`src/rtl/ex_div_unit_pkg.sv`:
```
// Shared constants for the EX-stage divider: data width, FUNC3 encodings,
// FSM state codes and two's-complement helper functions.
package ex_div_unit_pkg;

    localparam int XLEN  = 32;
    localparam int CNT_W = $clog2(XLEN);

    // RV32M divide FUNC3 encodings
    localparam logic [2:0] F3_DIV  = 3'b100;
    localparam logic [2:0] F3_DIVU = 3'b101;
    localparam logic [2:0] F3_REM  = 3'b110;
    localparam logic [2:0] F3_REMU = 3'b111;

    // Divider FSM state codes
    localparam logic [1:0] ST_IDLE = 2'd0;
    localparam logic [1:0] ST_ITER = 2'd1;
    localparam logic [1:0] ST_FIX  = 2'd2;

    localparam logic [XLEN-1:0] ONE_W     = {{(XLEN-1){1'b0}}, 1'b1};
    localparam logic [XLEN-1:0] ALL_ONES  = {XLEN{1'b1}};
    localparam logic [XLEN-1:0] MIN_NEG   = {1'b1, {(XLEN-1){1'b0}}};
    localparam logic [XLEN-1:0] ZERO_W    = {XLEN{1'b0}};

    // Two's-complement negation
    function automatic logic [XLEN-1:0] neg_val(input logic [XLEN-1:0] v);
        neg_val = (~v) + ONE_W;
    endfunction

    // Magnitude of a value; only negative values of a signed op are flipped.
    // abs(MIN_NEG) wraps to MIN_NEG, which is the correct unsigned magnitude.
    function automatic logic [XLEN-1:0] abs_val(input logic [XLEN-1:0] v,
                                                input logic            is_signed);
        if (is_signed && v[XLEN-1]) begin
            abs_val = neg_val(v);
        end else begin
            abs_val = v;
        end
    endfunction

endpackage

```
`src/rtl/ex_div_unit_if.sv`:
```
// EX-stage divider handshake: operands/control from the pipeline, status and
// result back. The pipeline side uses master, the divider uses slave.
interface ex_div_unit_if;

    logic                                start;
    logic                                flush;
    logic [2:0]                          func3;
    logic [ex_div_unit_pkg::XLEN-1:0]    operand_a;
    logic [ex_div_unit_pkg::XLEN-1:0]    operand_b;
    logic                                busy;
    logic                                done;
    logic [ex_div_unit_pkg::XLEN-1:0]    result;
    logic                                stall;

    modport master (
        output start, flush, func3, operand_a, operand_b,
        input  busy, done, result, stall
    );

    modport slave (
        input  start, flush, func3, operand_a, operand_b,
        output busy, done, result, stall
    );

endinterface

```
`src/rtl/ex_div_unit_step.sv`:
```
// One restoring-division iteration on magnitudes: shift the next dividend bit
// into the partial remainder, subtract the divisor when it fits.
module div_step
    import ex_div_unit_pkg::*;
(
    input  logic [XLEN-1:0] rem_i,
    input  logic [XLEN-1:0] quo_i,
    input  logic [XLEN-1:0] divisor_i,
    output logic [XLEN-1:0] rem_o,
    output logic [XLEN-1:0] quo_o
);

    logic [XLEN:0] rem_sh_s;
    logic [XLEN:0] trial_s;
    logic          ge_s;

    // Shift-subtract; a set top bit of the shifted remainder always exceeds the divisor
    always_comb begin
        rem_sh_s = {rem_i, quo_i[XLEN-1]};
        trial_s  = rem_sh_s - {1'b0, divisor_i};
        ge_s     = rem_sh_s[XLEN] | ~trial_s[XLEN];
        if (ge_s) begin
            rem_o = trial_s[XLEN-1:0];
            quo_o = {quo_i[XLEN-2:0], 1'b1};
        end else begin
            rem_o = rem_sh_s[XLEN-1:0];
            quo_o = {quo_i[XLEN-2:0], 1'b0};
        end
    end

endmodule

```
`src/rtl/ex_div_unit.sv`:
```
// Iterative radix-2 RV32M divider (DIV/DIVU/REM/REMU) for the EX stage.
// Holds the pipeline through STALL and returns a registered result with a
// one-cycle DONE pulse. Optional macro DIV_EARLY_OUT_EN lets divide-by-zero
// and signed overflow skip the iterations and finish in the next cycle.
module ex_div_unit
    import ex_div_unit_pkg::*;
(
    input  logic           clk_i,
    input  logic           rst_n_i,
    ex_div_unit_if.slave   bus
);

`ifdef DIV_EARLY_OUT_EN
    localparam logic EARLY_OUT = 1'b1;
`else
    localparam logic EARLY_OUT = 1'b0;
`endif

    localparam logic [CNT_W-1:0] CNT_LAST = CNT_W'(XLEN - 1);
    localparam logic [CNT_W-1:0] CNT_ONE  = {{(CNT_W-1){1'b0}}, 1'b1};
    localparam logic [CNT_W-1:0] CNT_ZERO = {CNT_W{1'b0}};

    logic [1:0]       state_q, state_d;
    logic [CNT_W-1:0] cnt_q, cnt_d;
    logic [XLEN-1:0]  rem_q, rem_d;
    logic [XLEN-1:0]  quo_q, quo_d;
    logic [XLEN-1:0]  dvs_q, dvs_d;
    logic [XLEN-1:0]  a_orig_q, a_orig_d;
    logic             neg_q_q, neg_q_d;
    logic             neg_r_q, neg_r_d;
    logic             rem_sel_q, rem_sel_d;
    logic             div0_q, div0_d;
    logic             ovf_q, ovf_d;
    logic             done_q, done_d;
    logic [XLEN-1:0]  result_q, result_d;

    logic             busy_s;
    logic             accept_s;
    logic             signed_op_s;
    logic             div0_s;
    logic             ovf_s;
    logic [XLEN-1:0]  step_rem_s;
    logic [XLEN-1:0]  step_quo_s;
    logic [XLEN-1:0]  fix_res_s;

    assign busy_s      = (state_q != ST_IDLE);
    assign accept_s    = bus.start & ~busy_s & ~done_q & ~bus.flush;
    // All divide encodings have bit 2 set; bit 0 clear marks the signed forms
    assign signed_op_s = bus.func3[2] & ~bus.func3[0];
    assign div0_s      = (bus.operand_b == ZERO_W);
    assign ovf_s       = signed_op_s & (bus.operand_a == MIN_NEG) & (bus.operand_b == ALL_ONES);

    assign bus.busy    = busy_s;
    assign bus.done    = done_q;
    assign bus.result  = result_q;
    assign bus.stall   = busy_s | (bus.start & ~done_q & ~bus.flush);

    div_step u_step (
        .rem_i     (rem_q),
        .quo_i     (quo_q),
        .divisor_i (dvs_q),
        .rem_o     (step_rem_s),
        .quo_o     (step_quo_s)
    );

    // Final result: architectural special cases first, then sign correction
    always_comb begin
        fix_res_s = quo_q;
        if (div0_q) begin
            fix_res_s = rem_sel_q ? a_orig_q : ALL_ONES;
        end else if (ovf_q) begin
            fix_res_s = rem_sel_q ? ZERO_W : MIN_NEG;
        end else if (rem_sel_q) begin
            fix_res_s = neg_r_q ? neg_val(rem_q) : rem_q;
        end else begin
            fix_res_s = neg_q_q ? neg_val(quo_q) : quo_q;
        end
    end

    // Next-state logic for the FSM and the divide datapath
    always_comb begin
        state_d   = state_q;
        cnt_d     = cnt_q;
        rem_d     = rem_q;
        quo_d     = quo_q;
        dvs_d     = dvs_q;
        a_orig_d  = a_orig_q;
        neg_q_d   = neg_q_q;
        neg_r_d   = neg_r_q;
        rem_sel_d = rem_sel_q;
        div0_d    = div0_q;
        ovf_d     = ovf_q;
        done_d    = 1'b0;
        result_d  = result_q;
        if (bus.flush) begin
            // Redirect kills whatever is in flight; RESULT keeps its old value
            state_d = ST_IDLE;
        end else begin
            case (state_q)
                ST_IDLE: begin
                    if (accept_s) begin
                        cnt_d     = CNT_ZERO;
                        rem_d     = ZERO_W;
                        quo_d     = abs_val(bus.operand_a, signed_op_s);
                        dvs_d     = abs_val(bus.operand_b, signed_op_s);
                        a_orig_d  = bus.operand_a;
                        neg_q_d   = signed_op_s & (bus.operand_a[XLEN-1] ^ bus.operand_b[XLEN-1]);
                        neg_r_d   = signed_op_s & bus.operand_a[XLEN-1];
                        rem_sel_d = bus.func3[1];
                        div0_d    = div0_s;
                        ovf_d     = ovf_s;
                        state_d   = (EARLY_OUT && (div0_s || ovf_s)) ? ST_FIX : ST_ITER;
                    end else begin
                        state_d = ST_IDLE;
                    end
                end
                ST_ITER: begin
                    rem_d = step_rem_s;
                    quo_d = step_quo_s;
                    cnt_d = cnt_q + CNT_ONE;
                    if (cnt_q == CNT_LAST) begin
                        state_d = ST_FIX;
                    end else begin
                        state_d = ST_ITER;
                    end
                end
                ST_FIX: begin
                    result_d = fix_res_s;
                    done_d   = 1'b1;
                    state_d  = ST_IDLE;
                end
                default: begin
                    state_d = ST_IDLE;
                end
            endcase
        end
    end

    // State and datapath registers, cleared asynchronously
    always_ff @(posedge clk_i or negedge rst_n_i) begin
        if (!rst_n_i) begin
            state_q   <= ST_IDLE;
            cnt_q     <= CNT_ZERO;
            rem_q     <= ZERO_W;
            quo_q     <= ZERO_W;
            dvs_q     <= ZERO_W;
            a_orig_q  <= ZERO_W;
            neg_q_q   <= 1'b0;
            neg_r_q   <= 1'b0;
            rem_sel_q <= 1'b0;
            div0_q    <= 1'b0;
            ovf_q     <= 1'b0;
            done_q    <= 1'b0;
            result_q  <= ZERO_W;
        end else begin
            state_q   <= state_d;
            cnt_q     <= cnt_d;
            rem_q     <= rem_d;
            quo_q     <= quo_d;
            dvs_q     <= dvs_d;
            a_orig_q  <= a_orig_d;
            neg_q_q   <= neg_q_d;
            neg_r_q   <= neg_r_d;
            rem_sel_q <= rem_sel_d;
            div0_q    <= div0_d;
            ovf_q     <= ovf_d;
            done_q    <= done_d;
            result_q  <= result_d;
        end
    end

endmodule

```
`src/flat_wrapper.sv`:
```
// flat-port wrapper written by rule: the top's interface ports become plain ports
module ex_div_unit_flat import ex_div_unit_pkg::*;
  (clk_i, rst_n_i, bus_start, bus_flush, bus_func3, bus_operand_a, bus_operand_b, bus_busy, bus_done, bus_result, bus_stall);
  ex_div_unit_if bus_i ();
  input  logic clk_i;
  input  logic rst_n_i;
  input wire logic [$bits(bus_i.start)-1:0] bus_start;
  input wire logic [$bits(bus_i.flush)-1:0] bus_flush;
  input wire logic [$bits(bus_i.func3)-1:0] bus_func3;
  input wire logic [$bits(bus_i.operand_a)-1:0] bus_operand_a;
  input wire logic [$bits(bus_i.operand_b)-1:0] bus_operand_b;
  output wire logic [$bits(bus_i.busy)-1:0] bus_busy;
  output wire logic [$bits(bus_i.done)-1:0] bus_done;
  output wire logic [$bits(bus_i.result)-1:0] bus_result;
  output wire logic [$bits(bus_i.stall)-1:0] bus_stall;
  assign bus_i.start = bus_start;
  assign bus_i.flush = bus_flush;
  assign bus_i.func3 = bus_func3;
  assign bus_i.operand_a = bus_operand_a;
  assign bus_i.operand_b = bus_operand_b;
  assign bus_busy = bus_i.busy;
  assign bus_done = bus_i.done;
  assign bus_result = bus_i.result;
  assign bus_stall = bus_i.stall;
  ex_div_unit u_core (.clk_i(clk_i), .rst_n_i(rst_n_i), .bus(bus_i));
endmodule
```
`config.mk`:
```
export PLATFORM = asap7
export DESIGN_NAME = ex_div_unit_flat
export DESIGN_NICKNAME = d
export VERILOG_FILES = /design/src/rtl/ex_div_unit_pkg.sv /design/src/rtl/ex_div_unit_if.sv /design/src/rtl/ex_div_unit_step.sv /design/src/rtl/ex_div_unit.sv /design/src/flat_wrapper.sv
export SDC_FILE = /design/constraint.sdc
export NUM_CORES = 1
export LEC_CHECK = 0
export BUFFER_PORTS_ARGS = -buffer_cell BUFx2_ASAP7_75t_R
export CORE_MARGIN = 1.2
export CORE_UTILIZATION = 52
export CORNER = TC
export CTS_BUF_LIST = BUFx4_ASAP7_75t_R
export DETAILED_ROUTE_END_ITERATION = 6
export GPL_TIMING_DRIVEN = 1
export MAX_ROUTING_LAYER = M5
export PLACE_DENSITY = 0.79
export SLEW_MARGIN = 5
export SYNTH_ARGS = -nofsm -noshare
export SYNTH_HDL_FRONTEND = slang
export SYNTH_SLANG_ARGS = --single-unit
```
`constraint.sdc`:
```
# times in ps, capacitances in fF
create_clock -name clk_i -period 660 [get_ports clk_i]
set_input_delay 33 -clock clk_i [delete_from_list [all_inputs] [get_ports clk_i]]
set_output_delay 33 -clock clk_i [all_outputs]
set_load 10 [all_outputs]
```
* Yosys cells after proc, flatten, opt, wreduce, memory -nomap -nowiden
Cells that the tools add are included.
** Operators by class
- Add/sub/neg operators :: 6
- Equal/unequal tests :: 6
- Muxes and demuxes :: 23
- Bitwise operators :: 22
- Reductions and logical operators :: 9
** Operator list (number)
- two-way mux 32 bit :: 12
- adder 32 x 1 -> 32 bit, second input constant :: 4
- inverter 32 bit :: 4
- case mux 32 bit (2 select lines) :: 2
- == test 32 bit, second input constant :: 2
- subtractor 33 x 32 -> 33 bit :: 1
- zero test 32 bit :: 1
- bitwise AND 1 bit :: 10
- case mux 5 bit (2 select lines) :: 1
- AND reduction 3 bit :: 2
- adder 5 x 1 -> 5 bit, second input constant :: 1
- == test 5 bit, second input constant :: 1
- two-way mux 5 bit :: 1
- inverter 1 bit :: 5
- two-way mux 1 bit :: 4
- two-way mux 2 bit :: 2
- case mux 2 bit (2 select lines) :: 1
- nonzero test 2 bit :: 2
- == test 2 x 1 -> 1 bit, second input constant :: 1
- == test 2 bit, second input constant :: 1
- logical AND 1 bit :: 2
- zero test 2 bit :: 1
- inequality test 2 x 1 -> 1 bit, second input constant :: 1
- bitwise OR 1 bit :: 2
- 2 further kinds :: 2
** Storage, ports and cells
- Flip-flop bits (word level) :: 173
- Input bits :: 71
- Logic and storage cells :: 79

* Logic depth before layout (Yosys ltp)
Gate-level depths: netlist of the first run.
- Word-level depth :: 8
- Gate-level depth with buffers :: 15

* By module
Synthesis of the first run repeated with hierarchy kept, for this count alone.
** Second synthesis, totals
- Cells, all modules :: 1780
- Area total of the unflattened synthesis :: 226.806 µm²
** By module, submodules not included
- ex_div_unit :: instances 1, cells each 1276, area each 172.773 µm², seq. area each 65.581 µm²
- div_step :: instances 1, cells each 504, area each 54.033 µm², seq. area each 0.000 µm²

* Worst setup path before layout of the first run
No wires, ideal clock.
- Kind :: register to register
- Start point :: reg u_core.rem_q[0]
- End point :: reg u_core.rem_q[15]
- Library setup time :: 22.7 ps
- Arrival time :: 487.1 ps
- Required time :: 637.3 ps
- Slack :: 150.2 ps
- Cell stages (with the launch flop) :: 16
- Path through :: DFFASRHQNx1 -> BUFx2 -> INVx1 -> FAx1 -> INVx1 -> MAJx2 -> AO211x2 -> AO21x1 -> AO21x1 -> AO33x2 -> OA21x2 -> BUFx2 -> BUFx2 -> BUFx2 -> NAND3x1 -> AO32x1
** On the way
- Word-level cells in the longest chain between the ends :: 5
** Ends and longest elaborated chain
- from (decl) :: RTL line ex_div_unit.sv:25 : logic [XLEN-1:0] rem_q, rem_d;
- from (signal assigned) :: RTL line ex_div_unit.sv:158 : rem_q <= rem_d;
- subtractor 33 x 32 -> 33 bit * :: RTL line ex_div_unit_step.sv:20 : trial_s = rem_sh_s - {1'b0, divisor_i};
- inverter 1 bit :: RTL line ex_div_unit_step.sv:21 : ge_s = rem_sh_s[XLEN] | ~trial_s[XLEN];
- bitwise OR 1 bit :: RTL line ex_div_unit_step.sv:21
- two-way mux 32 bit * :: RTL line ex_div_unit_step.sv:22 : if (ge_s) begin
- case mux 32 bit (2 select lines) * :: RTL line ex_div_unit.sv:99 : case (state_q)
Mark *: on every way between the ends. The rest lies on a longest branch, timed or not.
A chain may end at the register's enable or synchronous reset.

* Worst setup path in the final report of the first run
- Start point :: reg u_core.rem_q[0]
- End point :: reg u_core.rem_q[18]
The elaborated chain is that of the path after synthesis.

==> flow_metrics.py, run 1 <==
metrics = {
    "yosys": {
        "syn_inst": 1523,
        "synth_area_um2": 203,
        "async_flop_share_pct": 100,
        "synth_compound_area_share_pct": 26.9,
        "yosys.area_share.simple_pct": 20.1,
        "synth.avg_cell_area_um2": 0.133,
        "synth_comb_area_leader": "compound AO/OA/AOI/OAI gates",
        "ys_seq_area_share_pct": 32.3,
        "ys_ff_latch": 173,
        "ys.flop_type": "DFFASRHQNx1",
        "synthXorXnorAreaFrac_pct": 13.5,
        "yosys_warnings": 1,
        "ys_types": 40,
        "synthAdderAreaFrac_pct": 1.20,
    },
    "routing": {
        "avgViaCountPerCell": 7.81,
        "antenna_left": 0,
        "m2_length_um": 1730,
        "drc": 0,
        "route.m3.wl_um": 2370,
        "avgRoutedWirePerCell_um": 2.40,
        "firstDrtPassIters": 4,
        "finalWirelength_um": 4780,
        "vias": 15600,
        "first_iter_violations": 493,
        "wl_m4_um": 568,
    },
    "layout": {
        "multi_input_area_um2": 126,
        "finalNetCount": 1910,
        "layout_common_cells": "AO21x1 (211), BUFx2 (208), DFFASRHQNx1 (173), TIEHIx1 (173), XNOR2x2 (137)",
        "syn2layout_area_growth_pct": 12.4,
        "num-fill-cells": 2055,
        "drive_gt1_share_pct": 38.8,
        "final_cell_area_um2": 228,
        "final_common_cell": "AO21x1",
        "register_area_um2": 65.6,
        "antennaDiodeCount": 0,
    },
    "floorplanning": {
        "start_util_pct": 53.0,
        "coreArea_um2": 383,
        "die_x_um": 22.2,
        "io_pins": 106,
        "rows": 72,
        "die_y_um": 22.2,
        "die-area_um2": 491,
    },
    "timing": {
        "fin_tns_setup_ps": 0,
        "skew_ps": 7.90,
        "worstMarginPinSlew_ps": 279,
        "timing.hold.ws_ps": -0.0332,
        "max_freq_ghz": 1.79,
        "rsz0062_at_grt": "false",
        "slew_headroom_pct": 12.7,
        "period_share_pct": 84.6,
        "hold_viol_final": 1,
        "setup_viol": 0,
        "drv_slew": 0,
        "fin_crit_ps": 558,
    },
    "cts": {
        "cts_sinks": 173,
        "clkTransAtPathRegs_ps": 28,
        "ctsHtreeMaxLevel": 4,
        "cts_hold_buf": 98,
        "clkLatencyLatePin_ps": 82,
        "cts_buffer_depth": 2,
        "cts_setup_buffers": 0,
        "root_buffer": "BUFx4",
        "cts_tree": "built",
        "postCtsResizedCells": 0,
        "cts-buffers-inserted": 17,
    },
    "placement": {
        "dpl.hpwl_um": 3490,
        "gp_congestion": 0.646,
        "place_area_um2": 217,
        "port_buffers": 105,
    },
    "critical_path": {
        "required_ps": 721,
        "reg2reg_from": "u_core.rem_q[0]$_DFFE_PN0P_",
        "r2r_slack_ps": 102,
        "worstSetupPathType": "reg2reg",
        "arrival_ps": 619,
        "cp-end-kind": "register",
        "rr_worst_depth": 13,
        "start_kind": "register",
        "cp_max_fo": 29,
        "r2r_end": "u_core.rem_q[18]$_DFFE_PN0P_",
    },
    "global_routing": {
        "grt_pass1_vias": 14100,
        "overflow": 0,
        "grtUsageTotal_pct": 15.3,
        "grt_pass1_wl_um": 7440,
        "grt_max_degree": 122,
    },
    "power_and_ir_drop": {
        "p_leak_uw": 0.181,
        "power_density_nw_per_um2": 4360,
        "peakVddDrop_v": 0.00190,
    },
    "run": {
        "maxCapViolCount": 0,
    },
    "status": {
        "status": "finished, violations left",
        "violations": "negative hold slack",
    },
    "worst_hold_path": {
        "holdCritPathClass": "in2async",
    },
}
==> how the worst max path moves through the flow <==
stage                                 from                            to  cells past startpoint  slack, ps
5_1_grt        u_core.rem_q[0]$_DFFE_PN0P_  u_core.rem_q[18]$_DFFE_PN0P_                     13         86
4_1_cts        u_core.rem_q[0]$_DFFE_PN0P_  u_core.rem_q[18]$_DFFE_PN0P_                     13        107
6_report       u_core.rem_q[0]$_DFFE_PN0P_  u_core.rem_q[18]$_DFFE_PN0P_                     13        102
3_3_place_gp   u_core.rem_q[0]$_DFFE_PN0P_  u_core.rem_q[10]$_DFFE_PN0P_                     13        123
2_1_floorplan  u_core.rem_q[0]$_DFFE_PN0P_  u_core.rem_q[15]$_DFFE_PN0P_                     15        150
3_5_place_dp   u_core.rem_q[0]$_DFFE_PN0P_  u_core.rem_q[18]$_DFFE_PN0P_                     13        109
==> critical path, stage by stage, from the launching register on <==
cell and delay [ps]:
DFFASRHQNx1 86, INVx1 37, FAx1 44, INVx1 19
MAJx2 33, AO211x2 29, AO21x1 26, AO21x1 35
AO33x2 48, OA21x2 67, BUFx6f 50, NOR2x1 14
AO21x1 16, AO22x1 21
==> cell usage after synthesis, types with 4 or more instances <==
cell	number	share of area, %
AO21x1	211	9.1
OAI21x1	28	1.6
AND3x1	63	2.7
AND5x1	13	0.75
XNOR2x2	137	11
NAND3x1	23	1.8
DFFASRHQNx1	173	32
AO32x1	25	1.4
AOI21x1	61	3.5
XOR2x2	32	2.5
NOR2x1	52	2.2
AND4x1	21	1.1
OA21x2	87	4.4
OR4x1	12	0.60
BUFx2	98	3.5
INVx1	107	2.3
OR3x1	59	2.5
AO221x1	11	0.79
MAJx2	17	1.1
AO22x1	10	0.65
AND2x2	86	3.7
NAND2x1	67	2.9
OAI22x1	4	0.29
OA222x2	4	0.34
OR2x2	33	1.4
OR5x1	6	0.34
OA211x2	57	3.3
AOI211x1	5	0.43
==> per-layer routing <==
| layer | track usage [%] | up-vias | share of wire, % |
|---|---|---|---|
| M1 | - | 5798 | - |
| M2 | 28.2 | 8646 | 36 |
| M3 | 23.6 | 1040 | 50 |
| M4 | 2.95 | 95 | 12 |
| M5 | 2.45 | 0 | 2.3 |
| M6 | - | 0 | 0 |
| M7 | - | - | 0 |
==> registers in the layout, summed over array words and instances (netlist names), 2 cells and up <==
signal	flops
u_core.bus.result	32
u_core.cnt_q	5
u_core.a_orig_q	32
u_core.quo_q	32
u_core.rem_q	32
u_core.dvs_q	32
u_core.state_q	2
==> power breakdown <==
group	leakage [uW]	internal [uW]	switching, uW	total [uW]
clock network	0.00349	59.1	120	179
logic	0.148	228	199	427
registers	0.0303	313	75.7	389
total	0.181	600	395	995
==> cells by family after synthesis <==
kind of cell,after synthesis
compound gates,515
xor+xnor,171
fa+ha+maj,18
buf+inv,209
flops,173
other cells,1
simple gates,436
==> layout make-up <==
| type | count | share of cell area (%) |
|---|---|---|
| Sequential cell | 173 | 28.7 |
| Tap cell | 144 | 1.84 |
| Timing Repair Buffer | 222 | 7.32 |
| Tie cell | 173 | 3.31 |
| Multi-Input combinational cell | 1140 | 55.0 |
| Clock inverter | 14 | 0.887 |
| Clock buffer | 18 | 0.804 |
| Inverter | 111 | 2.17 |
==> per-stage QoR <==
stage                     utilization [%]  setup WS [ps]  cells  total power (uW)
final                                59.6            102   1995               995
after detailed placement             56.6            109   1859               809
after global placement               56.6            123   1859               802
after global routing                 59.6           85.5   1995              1030
after floorplan                         -            150   1695               749
after CTS                            59.5            107   1989               992
(Power assumes the default switching activity.)
==> run 2: changes to the inputs <==
clock period = 550 ps   (was 660 ps; I/O delays follow)
==> run 2 against run 1 <==
  * The run now ends clean
  * Final area is 1.7% higher
  * Critical path type unchanged
  * Sequential share of layout area is 0.48 points lower
  * Power is 22% higher
  * Wire length is 1.7% higher
  * Clock skew is 0.53 ps higher
  * Flip-flop and latch count stayed put
  * Non-clock buffer count is 50 higher
  * Fmax is 8.9% higher
==> flow_metrics.py, run 2 (synthesis results as in run 1) <==
metrics = {
    "status": {
        "status": "finished, final reports clean",
    },
    "timing": {
        "slew_headroom_pct": 14.8,
        "fin_tns_setup_ps": 0,
        "fin_crit_ps": 512,
        "max_freq_ghz": 1.95,
        "rsz0062_at_grt": "false",
        "setup_viol": 0,
        "hold_viol_final": 0,
        "drv_slew": 0,
        "worstMarginPinSlew_ps": 273,
        "period_share_pct": 93.2,
        "skew_ps": 8.43,
    },
    "critical_path": {
        "cp_slowest_stage_delay_ps": 65,
        "crit_path_top_delay_cell": "DFFASRHQNx1",
        "cp_max_fo": 21,
        "start_kind": "register",
        "crit_chain": "INVx1 > FAx1 > INVx1 > MAJx2 > AO211x2 > AO21x1 > AO21x1 > AO33x2 > OA21x2 > BUFx3 > OR3x1 > OAI21x1 > OR3x1",
        "worstSetupPathType": "reg2reg",
        "cp-end-kind": "register",
        "required_ps": 614,
        "arrival_ps": 577,
    },
    "floorplanning": {
        "die_y_um": 22.2,
        "coreArea_um2": 383,
        "rows": 72,
        "die_x_um": 22.2,
        "start_util_pct": 53.0,
        "io_pins": 106,
        "die-area_um2": 491,
    },
    "power_and_ir_drop": {
        "power_density_nw_per_um2": 5230,
        "power_frac_seq_pct": 38.1,
        "pwr-share-comb_pct": 43.5,
        "internal_power_uw": 731,
        "peakVddDrop_v": 0.00213,
        "switchingPower_uw": 484,
        "switching_share_pct": 39.8,
        "p_leak_uw": 0.187,
        "clkPwrFrac_pct": 18.3,
    },
    "layout": {
        "layout_common_cells": "BUFx2 (243), AO21x1 (211), DFFASRHQNx1 (173), TIEHIx1 (173), XNOR2x2 (137)",
        "finalNetCount": 1960,
        "final_common_cell": "BUFx2",
        "antennaDiodeCount": 0,
        "num-fill-cells": 2031,
        "syn2layout_area_growth_pct": 14.3,
        "drive_gt1_share_pct": 40.5,
        "fin_util_pct": 60.6,
    },
    "routing": {
        "first_iter_violations": 441,
        "finalWirelength_um": 4860,
        "vias": 16000,
        "wl_m4_um": 598,
        "antenna_left": 0,
        "m2_length_um": 1710,
        "avgRoutedWirePerCell_um": 2.38,
        "route.m3.wl_um": 2440,
        "firstDrtPassIters": 4,
        "drc": 0,
        "avgViaCountPerCell": 7.85,
    },
    "run": {
        "maxCapViolCount": 0,
    },
    "cts": {
        "ctsHtreeMaxLevel": 4,
        "root_buffer": "BUFx4",
        "clkLatencyLatePin_ps": 85,
        "cts_sinks": 173,
        "clkTransAtPathRegs_ps": 33,
        "cts_setup_buffers": 0,
        "cts_buffer_depth": 2,
        "cts_tree": "built",
        "cts-buffers-inserted": 17,
    },
    "worst_hold_path": {
        "holdCritPathClass": "in2reg",
    },
    "placement": {
        "port_buffers": 105,
        "gp_congestion": 0.653,
        "dpl.hpwl_um": 3540,
    },
    "global_routing": {
        "grtUsageTotal_pct": 15.5,
        "grt_max_degree": 112,
        "grt_pass1_wl_um": 7490,
        "overflow": 0,
        "grt_pass1_vias": 14100,
    },
}
## run 2: worst max-delay path, delay by kind of cell (launching register included)
kind / cells / cell delay, ps
buf+inv: 3 / 94
flops: 1 / 65
fa+ha+maj: 2 / 72
compound gates: 6 / 201
simple gates: 2 / 58
## run 2: final timing paths
| path | to | start | cells past startpoint | slack, ps |
|---|---|---|---|---|
| min | u_core.a_orig_q[0]$_DFFE_PN0P_ | bus_operand_a[0] | 4 | 4 |
| max in group asynchronous | u_core.dvs_q[27]$_DFFE_PN0P_ | rst_n_i | 6 | 433 |
| max reg2reg | u_core.rem_q[30]$_DFFE_PN0P_ | u_core.rem_q[0]$_DFFE_PN0P_ | 13 | 38 |
| max | u_core.rem_q[30]$_DFFE_PN0P_ | u_core.rem_q[0]$_DFFE_PN0P_ | 13 | 38 |
| min in group asynchronous | u_core.a_orig_q[4]$_DFFE_PN0P_ | rst_n_i | 6 | 16 |
| min reg2reg | u_core.bus.result[25]$_DFFE_PN0P_ | u_core.bus.result[25]$_DFFE_PN0P_ | 1 | 57 |
## run 2: stage by stage
stage | std cells | setup slack (ps) | area, um2 | hold WS (ps) | power, uW
after floorplan | 1695 | 40.2 | 211 | 6.34 | 899
after global placement | 1873 | 51.7 | 218 | 47.2 | 966
after detailed placement | 1873 | 48.0 | 218 | 50.2 | 973
after CTS | 2036 | 40.0 | 232 | 0.154 | 1210
after global routing | 2045 | 21.2 | 232 | -0.0687 | 1250
final | 2045 | 37.6 | 232 | 3.87 | 1210
## run 2: what timing repair did
item,4_1_cts,5_1_grt
endpoints found under the hold margin,159,10
hold buffers,131,9
endpoints found under the setup margin,0,0
## run 2: routing by layer
metal / GRT usage [%] / part of all wire [%] / up-vias
M5: 2.43 / 2.2 / 0
M4: 2.20 / 12 / 114
M1: - / - / 5898
M3: 24.4 / 50 / 1207
M2: 29.0 / 35 / 8825
M7: - / 0 / -
M6: - / 0 / 0
## run 2: layout make-up
| class | count | area [um2] | share of cell area [%] |
|---|---|---|---|
| well taps | 144 | 4.20 | 1.81 |
| repair buffers | 272 | 20.7 | 8.89 |
| flip-flops and latches | 173 | 65.6 | 28.2 |
| clock buffers | 18 | 1.84 | 0.791 |
| multi-input cells | 1140 | 126 | 54.0 |
| inverters | 111 | 4.96 | 2.13 |
| clock inverters | 14 | 1.98 | 0.854 |
| tie cells | 173 | 7.57 | 3.26 |
## run 2: power by group through the flow
stage	combinational, uW	clock, uW	sequential [uW]
finish	529	223	463
detailed placement	501	0	471
floorplan	453	0	445
global route	550	236	467
global placement	496	0	470
CTS	524	225	462
==> run 3: changes to the inputs <==
REMOVE_ABC_BUFFERS = 1   (was unset)
==> run 3 against run 2 <==
  * Fmax grew 0.93%
  * Critical endpoint is now u_core.rem_q[25]$_DFFE_PN0P_
  * Sequential share of layout area is 0.34 points higher
  * Setup slack improved by 4.7 ps
  * First-iteration DRC count up 2.0%
==> flow_metrics.py, run 3 (synthesis results as in run 1) <==
metrics = {
    "timing": {
        "skew_ps": 7.82,
        "fin_crit_ps": 508,
        "drv_slew": 0,
        "setup_viol": 0,
        "hold_viol_final": 0,
        "period_share_pct": 92.3,
        "fin_tns_setup_ps": 0,
        "timing.hold.ws_ps": 4.03,
        "max_freq_ghz": 1.97,
        "worstMarginPinSlew_ps": 237,
        "slew_headroom_pct": 25.8,
        "rsz0062_at_grt": "false",
    },
    "layout": {
        "drive_gt1_share_pct": 39.7,
        "layout_common_cells": "BUFx2 (221), AO21x1 (211), DFFASRHQNx1 (173), TIEHIx1 (173), XNOR2x2 (137)",
        "finalNetCount": 1937,
        "antennaDiodeCount": 0,
        "syn2layout_area_growth_pct": 13.0,
        "fin_util_pct": 59.9,
        "final_common_cell": "BUFx2",
    },
    "global_routing": {
        "grtUsageTotal_pct": 14.4,
        "grt_pass1_wl_um": 7070,
        "grt_max_degree": 88,
        "grt_pass1_vias": 13900,
        "overflow": 0,
    },
    "floorplanning": {
        "die_x_um": 22.2,
        "rows": 72,
        "start_util_pct": 53.0,
        "coreArea_um2": 383,
        "die-area_um2": 491,
        "die_y_um": 22.2,
        "io_pins": 106,
    },
    "routing": {
        "m2_length_um": 1670,
        "wl_m4_um": 488,
        "avgViaCountPerCell": 7.65,
        "first_iter_violations": 450,
        "route.m3.wl_um": 2280,
        "antenna_left": 0,
        "drc": 0,
        "firstDrtPassIters": 4,
        "finalWirelength_um": 4510,
        "vias": 15500,
        "avgRoutedWirePerCell_um": 2.23,
    },
    "worst_hold_path": {
        "min_from": "bus_operand_b[24]",
        "holdPathStages": 4,
        "min_to": "u_core.dvs_q[24]$_DFFE_PN0P_",
        "holdCritPathClass": "in2reg",
    },
    "run": {
        "maxCapViolCount": 0,
    },
    "critical_path": {
        "crit_chain": "INVx1 > FAx1 > INVx1 > MAJx2 > AO211x2 > AO21x1 > AO21x1 > AO33x2 > OA21x2 > BUFx3 > AND4x1 > AO221x1",
        "r2r_slack_ps": 42,
        "crit_buf_inv": 3,
        "required_ps": 610,
        "reg2reg_from": "u_core.rem_q[0]$_DFFE_PN0P_",
        "cpLargestDelayFamily": "compound AO/OA/AOI/OAI gates",
        "cp_max_fo": 20,
        "cp-end-kind": "register",
        "rr_worst_depth": 12,
        "r2r_end": "u_core.rem_q[25]$_DFFE_PN0P_",
        "crit_path_top_delay_cell": "DFFASRHQNx1",
        "arrival_ps": 568,
        "start_kind": "register",
        "worstSetupPathType": "reg2reg",
        "cp_slowest_stage_delay_ps": 65,
    },
    "placement": {
        "gp_congestion": 0.667,
        "port_buffers": 105,
        "dpl.hpwl_um": 3290,
    },
    "power_and_ir_drop": {
        "p_leak_uw": 0.184,
        "p_total_uw": 1180,
        "power_density_nw_per_um2": 5140,
        "peakVddDrop_v": 0.00170,
    },
    "cts": {
        "cts_sinks": 173,
        "cts_buffer_depth": 2,
        "cts_tree": "built",
        "cts-buffers-inserted": 17,
        "root_buffer": "BUFx4",
        "clkTransAtPathRegs_ps": 27,
        "ctsHtreeMaxLevel": 4,
        "clkLatencyLatePin_ps": 82,
    },
    "status": {
        "status": "finished, final reports clean",
    },
}
==> run 3: changes by cell type in the layout (fill, tap and decap cells not counted), sizes merged <==
cell	previous run	this run
BUF	290	266
CKINVDC	3	0
INV	122	125
==> run 3: area by class of cell <==
class,instances,area (um2)
inverters,111,4.96
clock buffers,17,1.74
fillers,2041,154
clock inverters,14,0.991
repair buffers,249,19.0
tie cells,173,7.57
well taps,144,4.20
multi-input cells,1140,126
flip-flops and latches,173,65.6
==> run 3: worst register-to-register path, delay by kind of cell (launching register included) <==
kind	cells	stage delay, ps
AOI/OAI and AO/OA	6	216
DFF	1	65
adders and majority gates	2	65
and+or+nand+nor	1	38
buffers and inverters	3	106
==> run 3: worst max path at each step <==
stage | startpoint | to | cells past startpoint
5_1_grt | u_core.rem_q[0]$_DFFE_PN0P_ | u_core.rem_q[25]$_DFFE_PN0P_ | 12
4_1_cts | u_core.rem_q[0]$_DFFE_PN0P_ | u_core.rem_q[25]$_DFFE_PN0P_ | 12
3_3_place_gp | u_core.rem_q[0]$_DFFE_PN0P_ | u_core.rem_q[25]$_DFFE_PN0P_ | 12
2_1_floorplan | u_core.state_q[0]$_DFF_PN0_ | u_core.ovf_q$_DFFE_PN0P_ | 5
6_report | u_core.rem_q[0]$_DFFE_PN0P_ | u_core.rem_q[25]$_DFFE_PN0P_ | 12
3_5_place_dp | u_core.rem_q[0]$_DFFE_PN0P_ | u_core.rem_q[25]$_DFFE_PN0P_ | 12
==> run 3: routing by layer <==
layer  up-vias  part of all wire [%]  global-route usage [%]
M6           0                     0                       -
M4          71                    11                    2.02
M2        8525                    37                    26.7
M1        5852                     -                       -
M5           0                   1.6                    1.87
M7           -                     0                       -
M3        1012                    51                    23.0
==> run 3: stage by stage <==
step | std cells | setup slack (ps) | area [um2]
floorplan | 1597 | -170 | 204
global placement | 1872 | 61.8 | 218
detailed placement | 1872 | 51.1 | 218
CTS | 2015 | 46.3 | 229
global route | 2021 | 27.4 | 230
finish | 2021 | 42.4 | 230
==> run 3: what timing repair did <==
action / CTS / global route
hold buffers: 112 / 6
setup buffers: 0 / 0
endpoints found under the hold margin: 175 / 6
==> run 3: report_power, final <==
group / switching (uW) / internal [uW] / leakage [uW] / total, uW
Clock: 133 / 64.4 / 0.00305 / 197
Combinational: 245 / 277 / 0.151 / 522
Sequential: 83.3 / 376 / 0.0303 / 459
Total: 462 / 717 / 0.184 / 1180
